**src/rtl/vend_ctrl_fsm.sv**
```systemverilog
// vend_ctrl_fsm: control FSM for a single-product vending machine.
// It accumulates coin credit and dispenses one product when a confirm press
// arrives with enough credit. It then returns change, or refunds all credit
// on cancel.
//
// Ports:
//   clk         - system clock, rising edge
//   reset       - synchronous, active-high
//   coin[2:0]   - coin code level: 001=1, 010=5, 100=10; other codes ignored
//   press       - purchase confirm button (edge detected)
//   cancel_flag - refund request (level)
//   timeout     - end of dispense / change-out (level)
//   run_ind     - machine running
//   hold_ind    - transaction in progress
//   drinktk_ind - take-product indicator
//   charge_ind  - change/refund-out indicator
//   state[1:0]  - current state code
module vend_ctrl_fsm #(
  parameter int PRICE    = 5,
  parameter int CREDIT_W = 8
) (
  input  logic       clk,
  input  logic       reset,
  input  logic [2:0] coin,
  input  logic       press,
  input  logic       cancel_flag,
  input  logic       timeout,
  output logic       run_ind,
  output logic       hold_ind,
  output logic       drinktk_ind,
  output logic       charge_ind,
  output logic [1:0] state
);

  typedef enum logic [1:0] {
    IDLE     = 2'b00,
    COIN     = 2'b01,
    DISPENSE = 2'b10,
    CHANGE   = 2'b11
  } state_t;

  localparam logic [CREDIT_W-1:0] PRICE_C  = CREDIT_W'(PRICE);
  localparam logic [CREDIT_W-1:0] CRED_MAX = {CREDIT_W{1'b1}};
  // A wide sum keeps a 10-unit coin representable even for narrow CREDIT_W.
  localparam int SUM_W = CREDIT_W + 4;

  state_t              cur, nxt;
  logic [CREDIT_W-1:0] credit, credit_nxt;
  logic [2:0]          coin_q;
  logic                press_q;
  logic                run_q;

  logic [3:0]          coin_amt;
  logic                coin_evt, press_evt;
  logic [CREDIT_W-1:0] add_base;
  logic [SUM_W-1:0]    sum;
  logic [CREDIT_W-1:0] sum_sat;
  logic                can_buy;

  always_comb begin
    coin_amt = 4'd0;
    case (coin)
      3'b001:  coin_amt = 4'd1;
      3'b010:  coin_amt = 4'd5;
      3'b100:  coin_amt = 4'd10;
      default: coin_amt = 4'd0;
    endcase
  end

  // A held coin counts once. coin_q must have been all-zero in the last cycle.
  assign coin_evt  = (coin_amt != 4'd0) && (coin_q == 3'b000);
  assign press_evt = press && !press_q;
  // The affordability test uses credit from before this cycle's coin.
  assign can_buy   = credit >= PRICE_C;

  // On a purchase, the coin added in the same cycle goes onto the remainder.
  assign add_base = (cur == COIN && !cancel_flag && press_evt && can_buy)
                    ? credit - PRICE_C : credit;
  assign sum      = SUM_W'(add_base) + SUM_W'(coin_amt);
  assign sum_sat  = (sum > SUM_W'(CRED_MAX)) ? CRED_MAX : sum[CREDIT_W-1:0];

  always_comb begin
    nxt        = cur;
    credit_nxt = credit;
    case (cur)
      IDLE: begin
        if (coin_evt) begin
          credit_nxt = sum_sat;
          nxt        = COIN;
        end
      end
      COIN: begin
        if (coin_evt) credit_nxt = sum_sat;
        if (cancel_flag)                nxt = CHANGE;
        else if (press_evt && can_buy) begin
          nxt        = DISPENSE;
          credit_nxt = sum_sat;
        end
      end
      DISPENSE: begin
        if (timeout) nxt = (credit != '0) ? CHANGE : IDLE;
      end
      CHANGE: begin
        if (timeout) begin
          credit_nxt = '0;
          nxt        = IDLE;
        end
      end
      default: nxt = IDLE;
    endcase
  end

  always_ff @(posedge clk) begin
    if (reset) begin
      cur     <= IDLE;
      credit  <= '0;
      coin_q  <= 3'b000;
      press_q <= 1'b0;
      run_q   <= 1'b0;
    end else begin
      cur     <= nxt;
      credit  <= credit_nxt;
      coin_q  <= coin;
      press_q <= press;
      run_q   <= 1'b1;
    end
  end

  // Moore outputs, decoded only from registered state.
  assign run_ind     = run_q;
  assign hold_ind    = (cur != IDLE);
  assign drinktk_ind = (cur == DISPENSE);
  assign charge_ind  = (cur == CHANGE);
  assign state       = cur;

endmodule

```
**config.mk**
```make
export PLATFORM = asap7
export DESIGN_NAME = vend_ctrl_fsm
export DESIGN_NICKNAME = d
export VERILOG_FILES = /design/src/rtl/vend_ctrl_fsm.sv
export SDC_FILE = /design/constraint.sdc
export NUM_CORES = 1
export LEC_CHECK = 0
export CAP_MARGIN = 30
export CORE_AREA = 0.8 0.8 8.6 8.8
export CORNER = BC
export DETAILED_ROUTE_END_ITERATION = 10
export DIE_AREA = 0 0 9.4 9.6
export DONT_BUFFER_PORTS = 1
export PLACE_DENSITY_LB_ADDON = 0.08
export SLEW_MARGIN = 30
export SYNTH_ARGS = -nofsm -noshare
export SYNTH_HDL_FRONTEND = slang
export SYNTH_SLANG_ARGS = --single-unit
```
**constraint.sdc**
```tcl
# times in ps, capacitances in fF
create_clock -name clk -period 635 [get_ports clk]
set_input_delay 63.5 -clock clk [delete_from_list [all_inputs] [get_ports clk]]
set_output_delay 63.5 -clock clk [all_outputs]
set_load 1 [all_outputs]
```
**asap7_excerpts/config.mk**
```make
# Some lines of asap7/config.mk
# A value set with ?= is a default, which the design's own settings replace.
export DONT_USE_CELLS          = *x1p*_ASAP7* *xp*_ASAP7*
export DONT_USE_CELLS          += SDF* ICG*
export PLACE_DENSITY ?= 0.60
export MIN_ROUTING_LAYER       ?= M2
export MIN_CLK_ROUTING_LAYER   ?= M4
export MAX_ROUTING_LAYER       ?= M7
```
**asap7_excerpts/tech.lef**
```lef
# Some lines of asap7/lef/asap7_tech_1x_201209.lef
LAYER M1
  TYPE ROUTING ;
  DIRECTION VERTICAL ;
  PITCH 0.036 ;
  WIDTH 0.018 ;
END M1
LAYER M2
  TYPE ROUTING ;
  DIRECTION HORIZONTAL ;
  WIDTH 0.018 ;
  PITCH 0.045 0.036 ;
END M2
LAYER M3
  TYPE ROUTING ;
  DIRECTION VERTICAL ;
  PITCH 0.036 ;
  WIDTH 0.018 ;
END M3
LAYER M4
  TYPE ROUTING ;
  DIRECTION HORIZONTAL ;
  PITCH 0.048 ;
  WIDTH 0.024 ;
END M4
LAYER M5
  TYPE ROUTING ;
  DIRECTION VERTICAL ;
  PITCH 0.048 ;
  WIDTH 0.024 ;
END M5
LAYER M6
  TYPE ROUTING ;
  DIRECTION HORIZONTAL ;
  PITCH 0.064 ;
  WIDTH 0.032 ;
END M6
LAYER M7
  TYPE ROUTING ;
  DIRECTION VERTICAL ;
  PITCH 0.064 ;
  WIDTH 0.032 ;
  TYPE ROUTING ;
  DIRECTION VERTICAL ;
END M7
# Some lines of asap7/lef/asap7sc7p5t_28_R_1x_220121a.lef
SITE asap7sc7p5t
  CLASS CORE ;
  SIZE 0.054 BY 0.270 ;
END asap7sc7p5t
```
**asap7_excerpts/setRC.tcl**
```tcl
# Some lines of asap7/setRC.tcl
# kohm/um and fF/um, for estimates until the routed wires are extracted.
set_layer_rc -layer M2 -resistance 4.62311E-02 -capacitance 1.84542E-01
set_layer_rc -layer M3 -resistance 3.63251E-02 -capacitance 1.53955E-01
set_layer_rc -layer M4 -resistance 2.03083E-02 -capacitance 1.89434E-01
set_layer_rc -layer M5 -resistance 1.93005E-02 -capacitance 1.71593E-01
set_layer_rc -layer M6 -resistance 1.18619E-02 -capacitance 1.76146E-01
set_layer_rc -layer M7 -resistance 1.25311E-02 -capacitance 1.47030E-01
set_wire_rc -signal -resistance 3.23151E-02 -capacitance 1.73323E-01
set_wire_rc -clock -resistance 5.13971E-02 -capacitance 1.44549E-01
```
**asap7_excerpts/cells.lib**
```liberty
/* Excerpt of the cell library that the flow read, with its values unchanged. It holds, for a
   selection of cell families, the type with the most total area after synthesis (run 1). Some cells
   of the worst setup path after synthesis (run 1) are included. Delay tables are given for some
   arcs of that path, cut to the rows and columns near its slews and loads. Of an arc's conditions,
   only those that set its delay on the path are kept. Further tables are examples, with their first
   few index points only. Units and nominal conditions, the same in each file, are given once. Other
   cells, attributes and tables are omitted. */
/* asap7/lib/NLDM/asap7sc7p5t_AO_RVT_FF_nldm_211120.lib.gz */
library (asap7sc7p5t_AO_RVT_FF_nldm_211120) {
  delay_model : table_lookup;
  capacitive_load_unit (1,ff);
  leakage_power_unit : "1pW";
  time_unit : "1ps";
  voltage_unit : "1V";
  nom_temperature : 0;
  nom_voltage : 0.77;
  operating_conditions (PVT_0P77V_0C) {
    process : 1;
    temperature : 0;
    voltage : 0.77;
  }
  lu_table_template (delay_template_7x7_x1) {
    variable_1 : input_net_transition;
    variable_2 : total_output_net_capacitance;
  }
  power_lut_template (power_template_7x7_x1) {
    variable_1 : input_transition_time;
    variable_2 : total_output_net_capacitance;
  }
  cell (AO21x1_ASAP7_75t_R) {
    area : 0.08748;
    leakage_power () {
      value : 82.0151;
    }
    pin (Y) {
      direction : output;
      function : "(A1 * A2) + (B)";
      timing () {
        related_pin : "A2";
        timing_sense : positive_unate;
        timing_type : combinational;
        cell_rise (delay_template_7x7_x1) {
          index_1 ("20, 40, 80");
          index_2 ("0.72, 1.44, 2.88");
          values ( \
            "15.9433, 18.2661, 22.3658", \
            "18.6427, 20.9522, 25.113", \
            "22.2918, 24.644, 28.7704" \
          );
        }
      }
      internal_power () {
        related_pin : "B";
        when : "(!A1 * !A2)";
        rise_power (power_template_7x7_x1) {
          index_1 ("5, 10, 20");
          index_2 ("0.72, 1.44");
          values ( \
            "0.124563, 0.130423", \
            "0.118582, 0.123404", \
            "0.11508, 0.119451" \
          );
        }
      }
    }
    pin (A1) {
      direction : input;
      capacitance : 0.620008;
      rise_capacitance : 0.620008;
      fall_capacitance : 0.611597;
    }
    pin (A2) {
      direction : input;
      capacitance : 0.634173;
      rise_capacitance : 0.634173;
      fall_capacitance : 0.634001;
    }
    pin (B) {
      direction : input;
      capacitance : 0.634463;
      rise_capacitance : 0.626818;
      fall_capacitance : 0.634463;
    }
  }
}
/* asap7/lib/NLDM/asap7sc7p5t_INVBUF_RVT_FF_nldm_220122.lib.gz */
library (asap7sc7p5t_INVBUF_RVT_FF_nldm_211120) {
  lu_table_template (delay_template_7x7_x1) {
    variable_1 : input_net_transition;
    variable_2 : total_output_net_capacitance;
  }
  cell (BUFx6f_ASAP7_75t_R) {
    area : 0.1458;
    pin (Y) {
      direction : output;
      function : "A";
      timing () {
        related_pin : "A";
        timing_sense : positive_unate;
        timing_type : combinational;
        cell_fall (delay_template_7x7_x1) {
          index_1 ("20, 40");
          index_2 ("2.88, 5.76, 11.52, 23.04");
          values ( \
            "16.4406, 18.0847, 20.795, 25.6444", \
            "20.8547, 22.59, 25.426, 30.38" \
          );
        }
      }
    }
    pin (A) {
      direction : input;
      capacitance : 1.33316;
      rise_capacitance : 1.33316;
      fall_capacitance : 1.32962;
    }
  }
}
/* asap7/lib/NLDM/asap7sc7p5t_OA_RVT_FF_nldm_211120.lib.gz */
library (asap7sc7p5t_OA_RVT_FF_nldm_211120) {
  lu_table_template (delay_template_7x7_x1) {
    variable_1 : input_net_transition;
    variable_2 : total_output_net_capacitance;
  }
  cell (OAI22x1_ASAP7_75t_R) {
    area : 0.1458;
    pin (Y) {
      direction : output;
      function : "(!A1 * !A2) + (!B1 * !B2)";
      timing () {
        related_pin : "B2";
        timing_sense : negative_unate;
        timing_type : combinational;
        when : "(A1 * A2 * !B1)";
        cell_rise (delay_template_7x7_x1) {
          index_1 ("20, 40, 80");
          index_2 ("0.72, 1.44, 2.88, 5.76");
          values ( \
            "13.3828, 15.5821, 19.3316, 26.7083", \
            "17.3415, 20.1724, 25.0231, 33.3011", \
            "22.9817, 26.5507, 32.705, 43.5239" \
          );
        }
      }
    }
    pin (A1) {
      direction : input;
      capacitance : 1.19764;
      rise_capacitance : 1.18129;
      fall_capacitance : 1.19764;
    }
    pin (A2) {
      direction : input;
      capacitance : 1.33519;
      rise_capacitance : 1.33519;
      fall_capacitance : 1.33423;
    }
    pin (B1) {
      direction : input;
      capacitance : 1.10439;
      rise_capacitance : 1.10301;
      fall_capacitance : 1.10439;
    }
    pin (B2) {
      direction : input;
      capacitance : 1.24926;
      rise_capacitance : 1.24926;
      fall_capacitance : 1.23281;
    }
  }
}
/* asap7/lib/NLDM/asap7sc7p5t_SIMPLE_RVT_FF_nldm_211120.lib.gz */
library (asap7sc7p5t_SIMPLE_RVT_FF_nldm_250407) {
  lu_table_template (delay_template_7x7) {
    variable_1 : input_net_transition;
    variable_2 : total_output_net_capacitance;
  }
  cell (NAND2x1_ASAP7_75t_R) {
    area : 0.08748;
    pin (Y) {
      direction : output;
      function : "(!A) + (!B)";
      timing () {
        related_pin : "B";
        timing_sense : negative_unate;
        timing_type : combinational;
        cell_rise (delay_template_7x7) {
          index_1 ("10, 20, 40");
          index_2 ("0.72, 1.44, 2.88, 5.76");
          values ( \
            "7.80387, 9.91639, 13.8902, 21.6295", \
            "10.0462, 12.84, 17.2648, 25.0184", \
            "13.3297, 16.99, 22.7989, 31.8865" \
          );
        }
      }
    }
    pin (A) {
      direction : input;
      capacitance : 1.07898;
      rise_capacitance : 1.07898;
      fall_capacitance : 1.04531;
    }
    pin (B) {
      direction : input;
      capacitance : 1.08055;
      rise_capacitance : 1.07894;
      fall_capacitance : 1.08055;
    }
  }
  cell (XNOR2x2_ASAP7_75t_R) {
    area : 0.16038;
    cell_leakage_power : 154.365;
    leakage_power () {
      value : 154.365;
    }
    pin (Y) {
      direction : output;
      function : "(A * B) + (!A * !B)";
      timing () {
        related_pin : "B";
        timing_sense : negative_unate;
        timing_type : combinational;
        when : "!A";
        cell_fall (delay_template_7x7) {
          index_1 ("10, 20, 40");
          index_2 ("1.44, 2.88, 5.76");
          values ( \
            "25.7601, 28.3497, 32.6001", \
            "27.6704, 30.2613, 34.5213", \
            "30.3133, 32.8804, 37.1038" \
          );
        }
      }
    }
    pin (A) {
      direction : input;
      capacitance : 1.08224;
      rise_capacitance : 1.07583;
      fall_capacitance : 1.08224;
    }
    pin (B) {
      direction : input;
      capacitance : 1.01434;
      rise_capacitance : 1.01434;
      fall_capacitance : 0.918217;
    }
  }
}
/* asap7/lib/NLDM/asap7sc7p5t_SEQ_RVT_FF_nldm_220123.lib */
library (asap7sc7p5t_SEQ_RVT_FF_nldm_220123) {
  power_lut_template (passive_power_template_7x1) {
    variable_1 : input_transition_time;
  }
  cell (DFFHQNx1_ASAP7_75t_R) {
    area : 0.2916;
    leakage_power () {
      value : 150.698;
    }
    pin (QN) {
      direction : output;
      function : "IQN";
    }
    pin (CLK) {
      direction : input;
      capacitance : 0.52201;
      rise_capacitance : 0.517449;
      fall_capacitance : 0.52201;
      internal_power () {
        when : "(!D * !QN)";
        fall_power (passive_power_template_7x1) {
          index_1 ("5, 10, 20");
          values ( \
            "0.729938, 0.724046, 0.718802" \
          );
        }
      }
    }
    pin (D) {
      direction : input;
      capacitance : 0.62135;
      rise_capacitance : 0.62135;
      fall_capacitance : 0.619256;
    }
    ff (IQN,IQNN) {
      clocked_on : "CLK";
      next_state : "!D";
    }
  }
}
```
======== Word-level counts from Yosys, hierarchy flattened ========
Cells that the tools add are included.
storage, ports and cells
  flip-flop bits (word level) ............. 15
  latch bits .............................. 0
  memory bits (writable) .................. 0
  ROM bits ................................ 0
  word-level logic and storage cells ...... 51
  memories ................................ 0
operators by class
  $add $sub $neg .......................... 2
  multipliers ............................. 0
  divide/modulo/power cells ............... 0
  order comparisons ....................... 2
  equality and inequality tests ........... 10
  shifts and indexed selects .............. 0
  mux-type cells .......................... 16
  bitwise gates (word level) .............. 0
  reduce and logical (&&, ||, !) cells .... 16
operators with widths
  cell                   count
  $mux W8                6
  $pmux W8 S3            1
  $mux W2                6
  $pmux W4 S3            1
  $add A8 B4 Y9          1
  $gt A9 B8 Y1 const B   1
  $ge A8 B3 Y1 const B   1
  $pmux W2 S4            1
  $reduce_bool A8 Y1     1
  $sub A8 B3 Y8 const B  1
  $logic_and A1 B1 Y1    6
  $ne A2 B2 Y1 const B   3
  $eq A2 B2 Y1 const B   2
  $reduce_and A4 Y1      1
  $reduce_bool A4 Y1     1
  $eq A3 B1 Y1 const B   1
  $eq A3 B2 Y1 const B   1
  $eq A3 B3 Y1 const B   1
  $logic_not A3 Y1       1
  $ne A3 B2 Y1 const B   1
  $reduce_bool A3 Y1     1
  $eq A2 B1 Y1 const B   1
  $logic_not A1 Y1       2
  $logic_not A2 Y1       1
  3 further kinds        3

======== Logic depth before layout (Yosys ltp) ========
Gate-level depths: netlist (run 1).
  depth after elaboration ................. 12
  gate-level depth with buffers ........... 15
  gate-level depth less buffers ........... 12

======== Least setup slack after synthesis (run 1) ========
OpenSTA, ideal clock, no wires.
  kind .................................... register -> register
  start point ............................. register credit[0]
  end point ............................... register credit[2]
  data arrival time ....................... 339.7 ps
  setup slack ............................. 280.2 ps
  stages on the path, launching flop included .. 16
  buffers on the path ..................... 3
  period minus slack after synthesis ...... 354.8 ps
  path through ............................ DFFHQNx1 BUFx2 AO21x1 AOI211x1 BUFx6f NAND2x1 XNOR2x2 FAx1 INVx1 OAI22x1 OA211x2 BUFx6f AO21x2 OA21x2 OA211x2 OA21x2
between the ends
  word-level cells in the longest chain between the ends .. 10
  elaborated cells between the ends (all ways) .. 12
  classes of those cells .................. add/sub (2); order compare (2); mux (6); reduce/logical (2)
RTL lines
  element                   line  text
  start: declaration        48    logic [CREDIT_W-1:0] credit, credit_nxt;
  start signal: assignment  122   credit <= credit_nxt;
  $ge A8 B3 Y1              74    assign can_buy = credit >= PRICE_C;
  $logic_and A1 B1 Y1       77    assign add_base = (cur == COIN && !cancel_flag && press_evt && can_buy)
  $mux W8                   78    ? credit - PRICE_C : credit;
  $add A8 B4 Y9             79    assign sum = SUM_W'(add_base) + SUM_W'(coin_amt);
  $gt A9 B8 Y1              80    assign sum_sat = (sum > SUM_W'(CRED_MAX)) ? CRED_MAX : sum[CREDIT_W-1:0];
  $mux W8                   80
  $mux W8                   93    if (coin_evt) credit_nxt = sum_sat;
  $mux W8                   95    else if (press_evt && can_buy) begin
  $mux W8                   94    if (cancel_flag) nxt = CHANGE;
  $pmux W8 S3 (*)           85    case (cur)
Every way passes the cells marked *; elsewhere a longest branch is shown, timed or not.
A chain may end at the register's enable or synchronous reset.

======== Worst setup path after layout (run 1) ========
Same ends and word-level chain as after synthesis.

======== The excerpt's cells in the synthesized netlist (run 1) ========
cells by type
  cell type         count  area (µm²)
  DFFHQNx1          15     4.374
  AO21x1            19     1.662
  XNOR2x2           10     1.604
  NAND2x1           17     1.487
  BUFx6f            4      0.583
  OAI22x1           2      0.292
  other types (32)  136    13.953
  all cells         203    23.955

======== Worst setup path after synthesis (run 1), arc by arc ========
OpenSTA, ideal clock, no wires.
launch
  kind .................................... register -> register
  launch clock arrival .................... 0.0 ps
arc by arc
  cell type  timing arc  transitions   input slew (ps)  load (fF)  arc delay (ps)
  DFFHQNx1   CLK to QN   rise to rise  0.0              3.32       42.4
  BUFx2      A to Y      rise to rise  28.4             7.71       27.7
  AO21x1     A2 to Y     rise to rise  26.0             1.99       20.6
  AOI211x1   A1 to Y     rise to fall  15.3             2.52       20.6
  BUFx6f     A to Y      fall to fall  33.0             8.95       22.6
  NAND2x1    B to Y      fall to rise  11.8             2.59       13.7
  XNOR2x2    B to Y      rise to fall  23.1             2.24       29.5
  FAx1       B to CON    fall to rise  10.7             0.68       16.3
  INVx1      A to Y      rise to fall  25.3             3.55       17.2
  OAI22x1    B2 to Y     fall to rise  22.5             2.32       18.5
  OA211x2    A2 to Y     rise to rise  25.9             1.33       24.0
  BUFx6f     A to Y      rise to rise  10.0             8.09       15.6
  AO21x2     A1 to Y     rise to rise  11.5             4.16       20.6
  OA21x2     A1 to Y     rise to rise  16.7             0.57       17.6
  OA211x2    A2 to Y     rise to rise  6.3              0.61       17.6
  OA21x2     A1 to Y     rise to rise  7.7              0.62       15.1
end of the path
  data arrival time ....................... 339.7 ps
  required time ........................... 619.9 ps
  setup slack ............................. 280.2 ps

==> metrics.txt, run 1 <==
number of design-rule violations left by the first detailed-router iteration=33; Core Footprint=60.9 um2; later-pin clock latency in the skew report=34 ps; clock period minus worst slack=410 ps; Post-CTS Resized=0; final weighted congestion in routability-driven placement=0.567; fin. max-slew vios=0; clock-pin slew on the worst setup and hold paths=24 ps; Detail Route Antenna Nets=0; outcome=finished clean; IO buf count=0; most frequent cell on the critical path=OA211x2_ASAP7_75t_R; half-perimeter wire length after detailed placement=between 300 and 400 um; largest fanout of any net on the critical path=13; global-route congestion overflow total=0; Synth Register Bits=15; vias per cell=6.83; share of the cycle needed by the critical path after routing=64.5%; WL per Instance=1.95 um; via count of the first global-routing pass=1,656; Critical Path Start=credit[0]$_SDFFE_PP0P_; Power per Cell Area=7110 nW/um2; Reg power frac=approximately 33%; antenna diode count=0; sequential fraction of the synthesis area=approximately 18%; top-level port count=14; final routed DRC violation total=0; Leakage=between 0.015 and 0.02 uW; fraction of power spent switching nets=41.0%; TritonCTS clock tree=done; number of hold buffers added after cts=0; Synth-to-Final Area Change=3.83%; worst hold path stage count=1; maximum buffer depth of the clock tree=2; Max Clock Skew=3.07 ps; clock root buffer=BUFx2_ASAP7_75t_R; FP Rows=29; Data arrival, critical path=443 ps; type of element launching the critical path=flop; global-route wire length before repair=787 um; initial cell density of the core=between 30 and 40%; FMAX=2440 MHz; sequence of cells on the critical path=AO21x1 -> AOI211x1 -> NAND2x1 -> XNOR2x2 -> FAx1 -> INVx1 -> OAI22x1 -> OA211x2 -> AO21x2 -> OR3x1 -> OA211x2 -> OA21x2; final standard cell utilization of the core=40.9%; H-tree levels=1; startpoint of the most critical register-to-register path=credit[0]$_SDFFE_PP0P_; total wire length=around 500 um; aggregate global-route resource usage=7.10%; end point of the most critical hold path=credit[0]$_SDFFE_PP0P_; number of max-cap violations=0; YS warnings=1; Cells after Synth=~200; share of post-route cells with drive strength above 1=32.3%; 1st-pass router iterations=4; worst setup slack for register-to-register paths=~230 ps; number of hold violations in the final report=0; vias after detailed routing=1,729; Setup Viol. Count Final=0; synthesized cell area=24.0 um2; number of nets in the finished design=205; Mapped Avg Cell Area=~0.12 um2; VDD IR max=0.979 mV; Int Pwr=104 uW; number of filler cells placed in the layout=341; Die Area=90.2 um2; smallest hold slack=approximately 20 ps; required time worst endpoint=668 ps; Clk network pwr share=17.2%; slew at the pin closest to its max-slew limit=117 ps; synthesized netlist net count=212; terminus of the critical flop-to-flop path=credit[2]$_SDFFE_PP0P_; clk sink count=15; startpoint of the worst hold path=reset; unrepaired setup endpoints after global routing=no; TritonCTS buffer count=3; crit end category=flop; maximum number of pins on one net before global-route repair=15; Setup Crit Path Kind=reg -> reg; relative max-transition margin=63.3%; largest stage delay on the critical path=73 ps; sum of negative setup slack=0 ps; count of buffer and inverter cells on the critical path=1; Horiz. Die Dim=~9.4 um; library cells used by synthesis=38; total chip power=177 uW; number of cells traversed by the worst register-to-register path=12; gate family responsible for the most delay along the worst path=compound AO/OA/AOI/OAI gates; hold crit path type=in -> reg; setup fix buffers added after clock tree synthesis=0; portion of total power attributed to combinational logic=49.8%; net switching component of the power=72.4 uW; overall die height=9.60 um; Max stage delay cell, worst path=DFFHQNx1_ASAP7_75t_R
## cell families after synthesis
family          share of synthesized area, %
simple gates                            30.3
compound gates                          32.9
fa+ha+maj                              0.852
xor+xnor                                8.70
flops                                   18.3
buf+inv                                 8.95
## cell usage in the layout (no fill, tap or decap)
master / Yosys / layout
AND2x2_ASAP7_75t_R: 11 / 11
AND3x1_ASAP7_75t_R: 4 / 4
AND4x1_ASAP7_75t_R: 1 / 1
AND5x1_ASAP7_75t_R: 3 / 3
AND5x2_ASAP7_75t_R: 1 / 1
AO21x1_ASAP7_75t_R: 19 / 19
AO21x2_ASAP7_75t_R: 1 / 1
AO221x1_ASAP7_75t_R: 3 / 3
AO22x1_ASAP7_75t_R: 1 / 1
AO31x2_ASAP7_75t_R: 1 / 1
AO32x1_ASAP7_75t_R: 4 / 4
AOI211x1_ASAP7_75t_R: 3 / 3
AOI21x1_ASAP7_75t_R: 8 / 8
AOI22x1_ASAP7_75t_R: 1 / 1
BUFx12_ASAP7_75t_R: 0 / 1
BUFx2_ASAP7_75t_R: 6 / 3
DFFHQNx1_ASAP7_75t_R: 15 / 15
FAx1_ASAP7_75t_R: 1 / 1
INVx1_ASAP7_75t_R: 21 / 21
NAND2x1_ASAP7_75t_R: 17 / 17
NAND2x2_ASAP7_75t_R: 1 / 1
NAND3x1_ASAP7_75t_R: 2 / 2
NOR2x1_ASAP7_75t_R: 14 / 14
NOR3x1_ASAP7_75t_R: 3 / 3
OA211x2_ASAP7_75t_R: 9 / 9
OA21x2_ASAP7_75t_R: 10 / 10
OA31x2_ASAP7_75t_R: 3 / 3
OAI21x1_ASAP7_75t_R: 2 / 2
OAI22x1_ASAP7_75t_R: 2 / 2
OR2x2_ASAP7_75t_R: 7 / 7
OR3x1_ASAP7_75t_R: 7 / 7
OR3x2_ASAP7_75t_R: 1 / 1
OR4x1_ASAP7_75t_R: 1 / 1
OR4x2_ASAP7_75t_R: 1 / 1
XNOR2x2_ASAP7_75t_R: 10 / 10
XOR2x2_ASAP7_75t_R: 3 / 3
## layout make-up
class / instances / area [um2] / share of cell area [%]
clock buffers: 4 / 0.452 / 1.82
flip-flops and latches: 15 / 4.37 / 17.6
inverters: 21 / 0.919 / 3.69
well taps: 58 / 1.69 / 6.80
multi-input cells: 155 / 17.4 / 70.1
## state kept, by name, summed over array words and instances, names as in the netlist
name,flops
credit,8
coin_q,3
state,2
press_q,1
run_ind,1
## metrics by stage
stage               cells  setup slack (ps)  cell area (um2)
floorplan             203               280             24.0
global placement      249               228             24.4
detailed placement    249               223             24.4
CTS                   253               224             24.9
global route          253               208             24.9
finish                253               225             24.9
## synth_stat cells (all sizes together)
| library cell | number | share of area [%] |
|---|---|---|
| AO32 | 4 | 1.9 |
| OR2 | 7 | 2.6 |
| XNOR2 | 10 | 6.7 |
| NAND3 | 2 | 1.3 |
| OR3 | 8 | 3.0 |
| NOR3 | 3 | 2.0 |
| INV | 21 | 3.8 |
| OA31 | 3 | 2.7 |
| OA21 | 10 | 4.3 |
| OA211 | 9 | 4.4 |
| DFFHQN | 15 | 18 |
| OR4 | 2 | 0.91 |
| FA | 1 | 0.85 |
| AOI211 | 3 | 2.2 |
| AO21 | 20 | 7.4 |
| NAND2 | 18 | 6.8 |
| BUF | 12 | 5.1 |
| AO221 | 3 | 1.8 |
| AO22 | 1 | 0.55 |
| XOR2 | 3 | 2.0 |
| AO31 | 1 | 0.97 |
| AOI22 | 1 | 0.61 |
| OAI22 | 2 | 1.2 |
| AND3 | 4 | 1.5 |
| OAI21 | 2 | 0.97 |
| AND5 | 4 | 2.7 |
| AOI21 | 8 | 3.9 |
| NOR2 | 14 | 5.1 |
| AND2 | 11 | 4.0 |
| AND4 | 1 | 0.43 |
## power groups by stage
stage	clock [uW]	sequential (uW)	combinational, uW
2_1_floorplan	0	51.2	90.8
3_3_place_gp	0	59.7	87.3
3_5_place_dp	0	59.8	87.7
4_1_cts	30.4	58.4	88.0
5_1_grt	31.9	59.1	91.9
6_report	30.3	58.3	88.1
## routing by layer
metal,global-route usage [%],routed length [um]
M3,16.1,260
M2,14.9,191
M4,1.74,29
M6,0,0
M5,1.26,12
M7,0,0
## how the worst max path moves through the flow
stage | endpoint | slack (ps) | cells after the start
floorplan | credit[2]$_SDFFE_PP0P_ | 280 | 15
global placement | credit[2]$_SDFFE_PP0P_ | 228 | 12
detailed placement | credit[2]$_SDFFE_PP0P_ | 223 | 12
CTS | credit[2]$_SDFFE_PP0P_ | 224 | 12
global route | credit[2]$_SDFFE_PP0P_ | 208 | 12
finish | credit[2]$_SDFFE_PP0P_ | 225 | 12
No activity file was read; power rests on OpenSTA's default activity.
==> run 2, diff against run 1 <==
Clock period 635 ps to 420 ps, I/O delays scaled along.
==> run 2 against run 1 <==
  * Sequential power rose by 31%
  * Final cell count is 3.2% higher
  * Non-clock buffer count is 8 higher
  * Worst setup slack lost 170 ps
  * Flip-flop and latch count unchanged
  * Register-to-register slack got worse by 170 ps
  * Sequential share of layout area down 0.47 points
  * Utilization increased by 1.1 points
  * Largest cell class unchanged
  * Highest routed layer unchanged
==> metrics.txt, run 2 (same netlist as run 1, synthesis figures left out) <==
via count of the first global-routing pass=1,680 (+1.4%); most used cells in the layout excluding fill and tap cells=INVx1_ASAP7_75t_R, AO21x1_ASAP7_75t_R, NAND2x1_ASAP7_75t_R; wire length on M3=248 um (-4.6%); sum of negative setup slack=0 ps (unchanged); number of nets in the finished design=213 (+3.9%); largest stage delay on the critical path=56 ps (-17 ps); Post-CTS Resized=0 (unchanged); IO buf count=0 (unchanged); global-route wire length before repair=776 um (-1.4%); count of buffer and inverter cells on the critical path=1 (unchanged); clk sink count=15 (unchanged); final design area excluding fillers=25.6 um2 (+2.8%); Setup Crit Path Kind=reg -> reg; highest signal layer in the routed design=M5; Max Clock Skew=3.74 ps (+0.667 ps); Power per Cell Area=10,600 nW/um2 (+49%); hold crit path type=in -> reg; final worst setup slack=55.8 ps (-169 ps); Detail Route Antenna Nets=0 (unchanged); maximum number of pins on one net before global-route repair=14 (-1); clock root buffer=BUFx2_ASAP7_75t_R; vias after detailed routing=1,758 (+1.7%); smallest hold slack=6.27 ps (-13.8 ps); M4 WL=24 um (-17%); slew at the pin closest to its max-slew limit=88.6 ps (-28.8 ps); Horiz. Die Dim=9.40 um (unchanged); number of max-cap violations=0 (unchanged); Synth-to-Final Area Change=6.69%; Most flops, register=credit; initial cell density of the core=39.3% (unchanged); overall die height=9.60 um (unchanged); FMAX=2750 MHz (+13%); Data arrival, critical path=396 ps (-47 ps); top-level port count=14 (unchanged); type of element launching the critical path=flop; placed cell area=25.0 um2 (+2.5%); clock period minus worst slack=364 ps (-45.5 ps); Inst Count DP=256 (+2.8%); fin. max-slew vios=0 (unchanged); TritonCTS buffer count=3 (unchanged); Die Area=90.2 um2 (unchanged); FP Rows=29 (unchanged); later-pin clock latency in the skew report=34 ps (about the same); final weighted congestion in routability-driven placement=0.539 (-5.0%); outcome=finished clean; total wire length=476 um (-3.6%); most common cell after layout, fill and taps aside=INVx1_ASAP7_75t_R; Setup Viol. Count Final=0 (unchanged); aggregate global-route resource usage=6.86% (-0.24 points); clock-pin slew on the worst setup and hold paths=24 ps (about the same); final cell count without fillers=261 (+3.2%); relative max-transition margin=72.3% (+9.0 points); number of design-rule violations left by the first detailed-router iteration=35 (+6.1%); number of hold violations in the final report=0 (unchanged); number of filler cells placed in the layout=316 (-7.3%); unrepaired setup endpoints after global routing=no; M2 WL=192 um (+0.52%); sequence of cells on the critical path=AND5x2 -> AOI211x1 -> NAND2x1 -> XNOR2x2 -> FAx1 -> INVx1 -> OAI22x1 -> OA211x2 -> AO21x2 -> OR3x1 -> OA211x2 -> OA21x2; vias per cell=6.74 (-1.4%); H-tree levels=1 (unchanged); crit end category=flop; maximum buffer depth of the clock tree=2 (unchanged); Core Footprint=60.9 um2 (unchanged); antenna diode count=0 (unchanged); WL per Instance=1.82 um (-6.6%); largest fanout of any net on the critical path=9 (-4); Leakage=0.0165 uW (+6.0%); most frequent cell on the critical path=OA211x2_ASAP7_75t_R; VDD IR max=1.80 mV (+84%); 1st-pass router iterations=3 (-1); Max stage delay cell, worst path=DFFHQNx1_ASAP7_75t_R; TritonCTS clock tree=done; gate family responsible for the most delay along the worst path=compound AO/OA/AOI/OAI gates; share of post-route cells with drive strength above 1=35.0% (+2.7 points); required time worst endpoint=452 ps (-216 ps); share of the cycle needed by the critical path after routing=86.7% (+22 points); global-route congestion overflow total=0 (unchanged); Placement Setup Slack=57.6 ps (-165 ps); final routed DRC violation total=0 (unchanged); number of flip-flops under the largest register name=8 (unchanged); half-perimeter wire length after detailed placement=389 um (+1.2%)
run 2: timing repair:
item                      CTS  global route
hold endpoints to repair    3             0
hold buffers                1             0
setup buffers               0             0
run 2: report_power, final:
part | internal, uW | switching [uW]
registers | 66.5 | 10.0
clock network | 25.7 | 19.1
logic | 69.2 | 79.6
run 2: layout make-up:
| type | instances | area (um2) | share of cell area (%) |
|---|---|---|---|
| timing repair buffer | 8 | 0.685 | 2.68 |
| multi-input combinational | 155 | 17.4 | 68.2 |
| tap | 58 | 1.69 | 6.62 |
| sequential | 15 | 4.37 | 17.1 |
| clock buffer | 4 | 0.452 | 1.77 |
| inverter | 21 | 0.919 | 3.59 |
run 2: worst paths after layout:
| check | to | from | cells past startpoint | slack [ps] |
|---|---|---|---|---|
| max | credit[2]$_SDFFE_PP0P_ | credit[4]$_SDFFE_PP0P_ | 12 | 56 |
| min | press_q$_SDFF_PP0_ | press | 1 | 6 |
| max reg2reg | credit[2]$_SDFFE_PP0P_ | credit[4]$_SDFFE_PP0P_ | 12 | 56 |
| min reg2reg | credit[4]$_SDFFE_PP0P_ | credit[4]$_SDFFE_PP0P_ | 2 | 62 |
run 2: through the flow:
stage	total power [uW]	util [%]
after floorplan	215	-
after global placement	226	41.1
after detailed placement	226	41.1
after CTS	271	42.0
after global routing	281	42.0
final	270	42.0
run 2: routing by layer:
metal	global-route usage [%]	up-vias
M1	-	709
M2	15.1	951
M3	15.3	85
M4	1.78	13
M5	0.581	0
M6	0	0
M7	0	-
==> run 3, diff against run 2 <==
Settings changed: ABC_AREA set to 0, CORE_AREA 0.8 0.8 8.6 8.8 to 0.8 0.8 8.2 8.4, CTS_CLUSTER_SIZE set to 10, DIE_AREA 0 0 9.4 9.6 to 0 0 9 9.2.
==> run 3 against run 2 <==
  * Non-clock buffer count decreased by 1
  * Critical endpoint unchanged
  * Register-to-register slack worse by 5 ps
  * Highest routed layer unchanged
  * Largest cell class unchanged
  * Final cell count shrank 1.1%
  * First-iteration DRC count fell by 5.7%
==> metrics.txt, run 3 (same netlist as run 1, synthesis figures left out) <==
outcome=finished clean; most used cells in the layout excluding fill and tap cells=INVx1_ASAP7_75t_R, AO21x1_ASAP7_75t_R, NAND2x1_ASAP7_75t_R; share of the cycle needed by the critical path after routing=87.8% (+1.1 points); Inst Count DP=253 (-1.2%); Post-CTS Resized=0 (unchanged); number of nets in the finished design=212 (-0.47%); Leakage=0.0166 uW (+0.61%); vias after detailed routing=1,784 (+1.5%); area used by multi-input combinational logic=17.4 um2 (unchanged); Synth-to-Final Area Change=6.94%; maximum number of pins on one net before global-route repair=14 (unchanged); 1st-pass router iterations=4 (+1); Storage cell area=4.37 um2 (unchanged); Setup Crit Path Kind=reg -> reg; Detail Route Antenna Nets=0 (unchanged); largest fanout of any net on the critical path=9 (unchanged); total chip power=288 uW (+6.5%); final routed DRC violation total=0 (unchanged); half-perimeter wire length after detailed placement=399 um (+2.6%); clock period minus worst slack=369 ps (+4.69 ps); number of hold violations in the final report=0 (unchanged); Power per Cell Area=11,200 nW/um2 (+6.2%); VDD IR max=1.83 mV (+1.5%); share of post-route cells with drive strength above 1=34.7% (-0.32 points); vias per cell=6.91 (+2.7%); Core Footprint=55.5 um2 (-8.8%); FP Rows=28 (-3.4%); sum of negative setup slack=0 ps (unchanged); required time worst endpoint=454 ps (+2 ps); Horiz. Die Dim=9 um (-4.3%); final standard cell utilization of the core=46.1% (+4.2 points); WL per Instance=1.91 um (+4.8%); total wire length=493 um (+3.6%); crit end category=flop; clock-pin slew on the worst setup and hold paths=25 ps (+2 ps); clk sink count=15 (unchanged); number of design-rule violations left by the first detailed-router iteration=33 (-5.7%); Placement Setup Slack=51.9 ps (-5.68 ps); top-level port count=14 (unchanged); maximum buffer depth of the clock tree=2 (unchanged); IO buf count=0 (unchanged); via count of the first global-routing pass=1,674 (-0.36%); number of flip-flops under the largest register name=8 (unchanged); Most flops, register=credit; worst setup slack for register-to-register paths=51 ps (-5 ps); TritonCTS buffer count=3 (unchanged); hold crit path type=in -> reg; FMAX=2710 MHz (-1.3%); type of element launching the critical path=flop; relative max-transition margin=73.3% (+0.97 points); Data arrival, critical path=403 ps (+7 ps); overall die height=9.20 um (-4.2%); global-route wire length before repair=807 um (+4.0%); final cell count without fillers=258 (-1.1%); later-pin clock latency in the skew report=34 ps (about the same); initial cell density of the core=43.1% (+3.8 points); Die Area=82.8 um2 (-8.2%); global-route congestion overflow total=0 (unchanged); Max Clock Skew=3.28 ps (-0.458 ps); TritonCTS clock tree=done; H-tree levels=1 (unchanged); number of filler cells placed in the layout=308 (-2.5%); final weighted congestion in routability-driven placement=0.551 (+2.2%); unrepaired setup endpoints after global routing=no; final worst setup slack=51.1 ps (-4.69 ps); Setup Viol. Count Final=0 (unchanged); antenna diode count=0 (unchanged); aggregate global-route resource usage=7.69% (+0.83 points); number of max-cap violations=0 (unchanged); fin. max-slew vios=0 (unchanged); most common cell after layout, fill and taps aside=INVx1_ASAP7_75t_R; clock root buffer=BUFx2_ASAP7_75t_R; slew at the pin closest to its max-slew limit=85.5 ps (-3.11 ps)
-- run 3: cell type report --
cell class	instances	area share [%]
inverter	21	3.59
clock buffer	4	2.56
multi-input combinational	155	68.1
tap	56	6.37
timing repair buffer	7	2.33
sequential	15	17.1
-- run 3: power breakdown --
group / internal [uW] / switching, uW
clock: 41.2 / 21.3
combinational: 68.6 / 79.0
sequential: 66.5 / 11.0
total: 176 / 111
-- run 3: critical path, stage by stage (launching register included) --
cell                  delay [ps]
DFFHQNx1_ASAP7_75t_R          59
AND5x2_ASAP7_75t_R            38
AOI211x1_ASAP7_75t_R          32
NAND2x1_ASAP7_75t_R           25
XNOR2x2_ASAP7_75t_R           28
FAx1_ASAP7_75t_R              15
INVx1_ASAP7_75t_R             20
OAI22x1_ASAP7_75t_R           15
OA211x2_ASAP7_75t_R           40
AO21x2_ASAP7_75t_R            30
OR3x1_ASAP7_75t_R             21
OA211x2_ASAP7_75t_R           25
OA21x2_ASAP7_75t_R            17
-- run 3: worst paths after layout --
kind                                             start  depth (start not counted)                endpoint
worst max-delay path            credit[5]$_SDFFE_PP0P_                         12  credit[2]$_SDFFE_PP0P_
worst min-delay path                           coin[2]                          1    coin_q[2]$_SDFF_PP0_
worst max register to register  credit[5]$_SDFFE_PP0P_                         12  credit[2]$_SDFFE_PP0P_
worst min register to register  credit[5]$_SDFFE_PP0P_                          2  credit[5]$_SDFFE_PP0P_
-- run 3: timing repair --
item	CTS	global route
endpoints found under the hold margin	3	0
hold buffers	1	0
setup buffers	0	0
-- run 3: per-layer routing --
layer / routed length (um) / share of wire, % / track usage (%)
M6: 0 / 0 / 0
M5: 12 / 2.4 / 1.01
M3: 257 / 52 / 16.6
M4: 29 / 5.9 / 2.30
M7: 0 / 0 / 0
M2: 193 / 39 / 17.0
-- run 3: per-stage QoR --
stage / hold slack (ps) / cell area [um2]
final: 5.72 / 25.6
after global routing: 3.70 / 25.6
after global placement: 37.1 / 24.9
after detailed placement: 37.3 / 24.9
after floorplan: 45.0 / 24.0
after CTS: 5.37 / 25.6
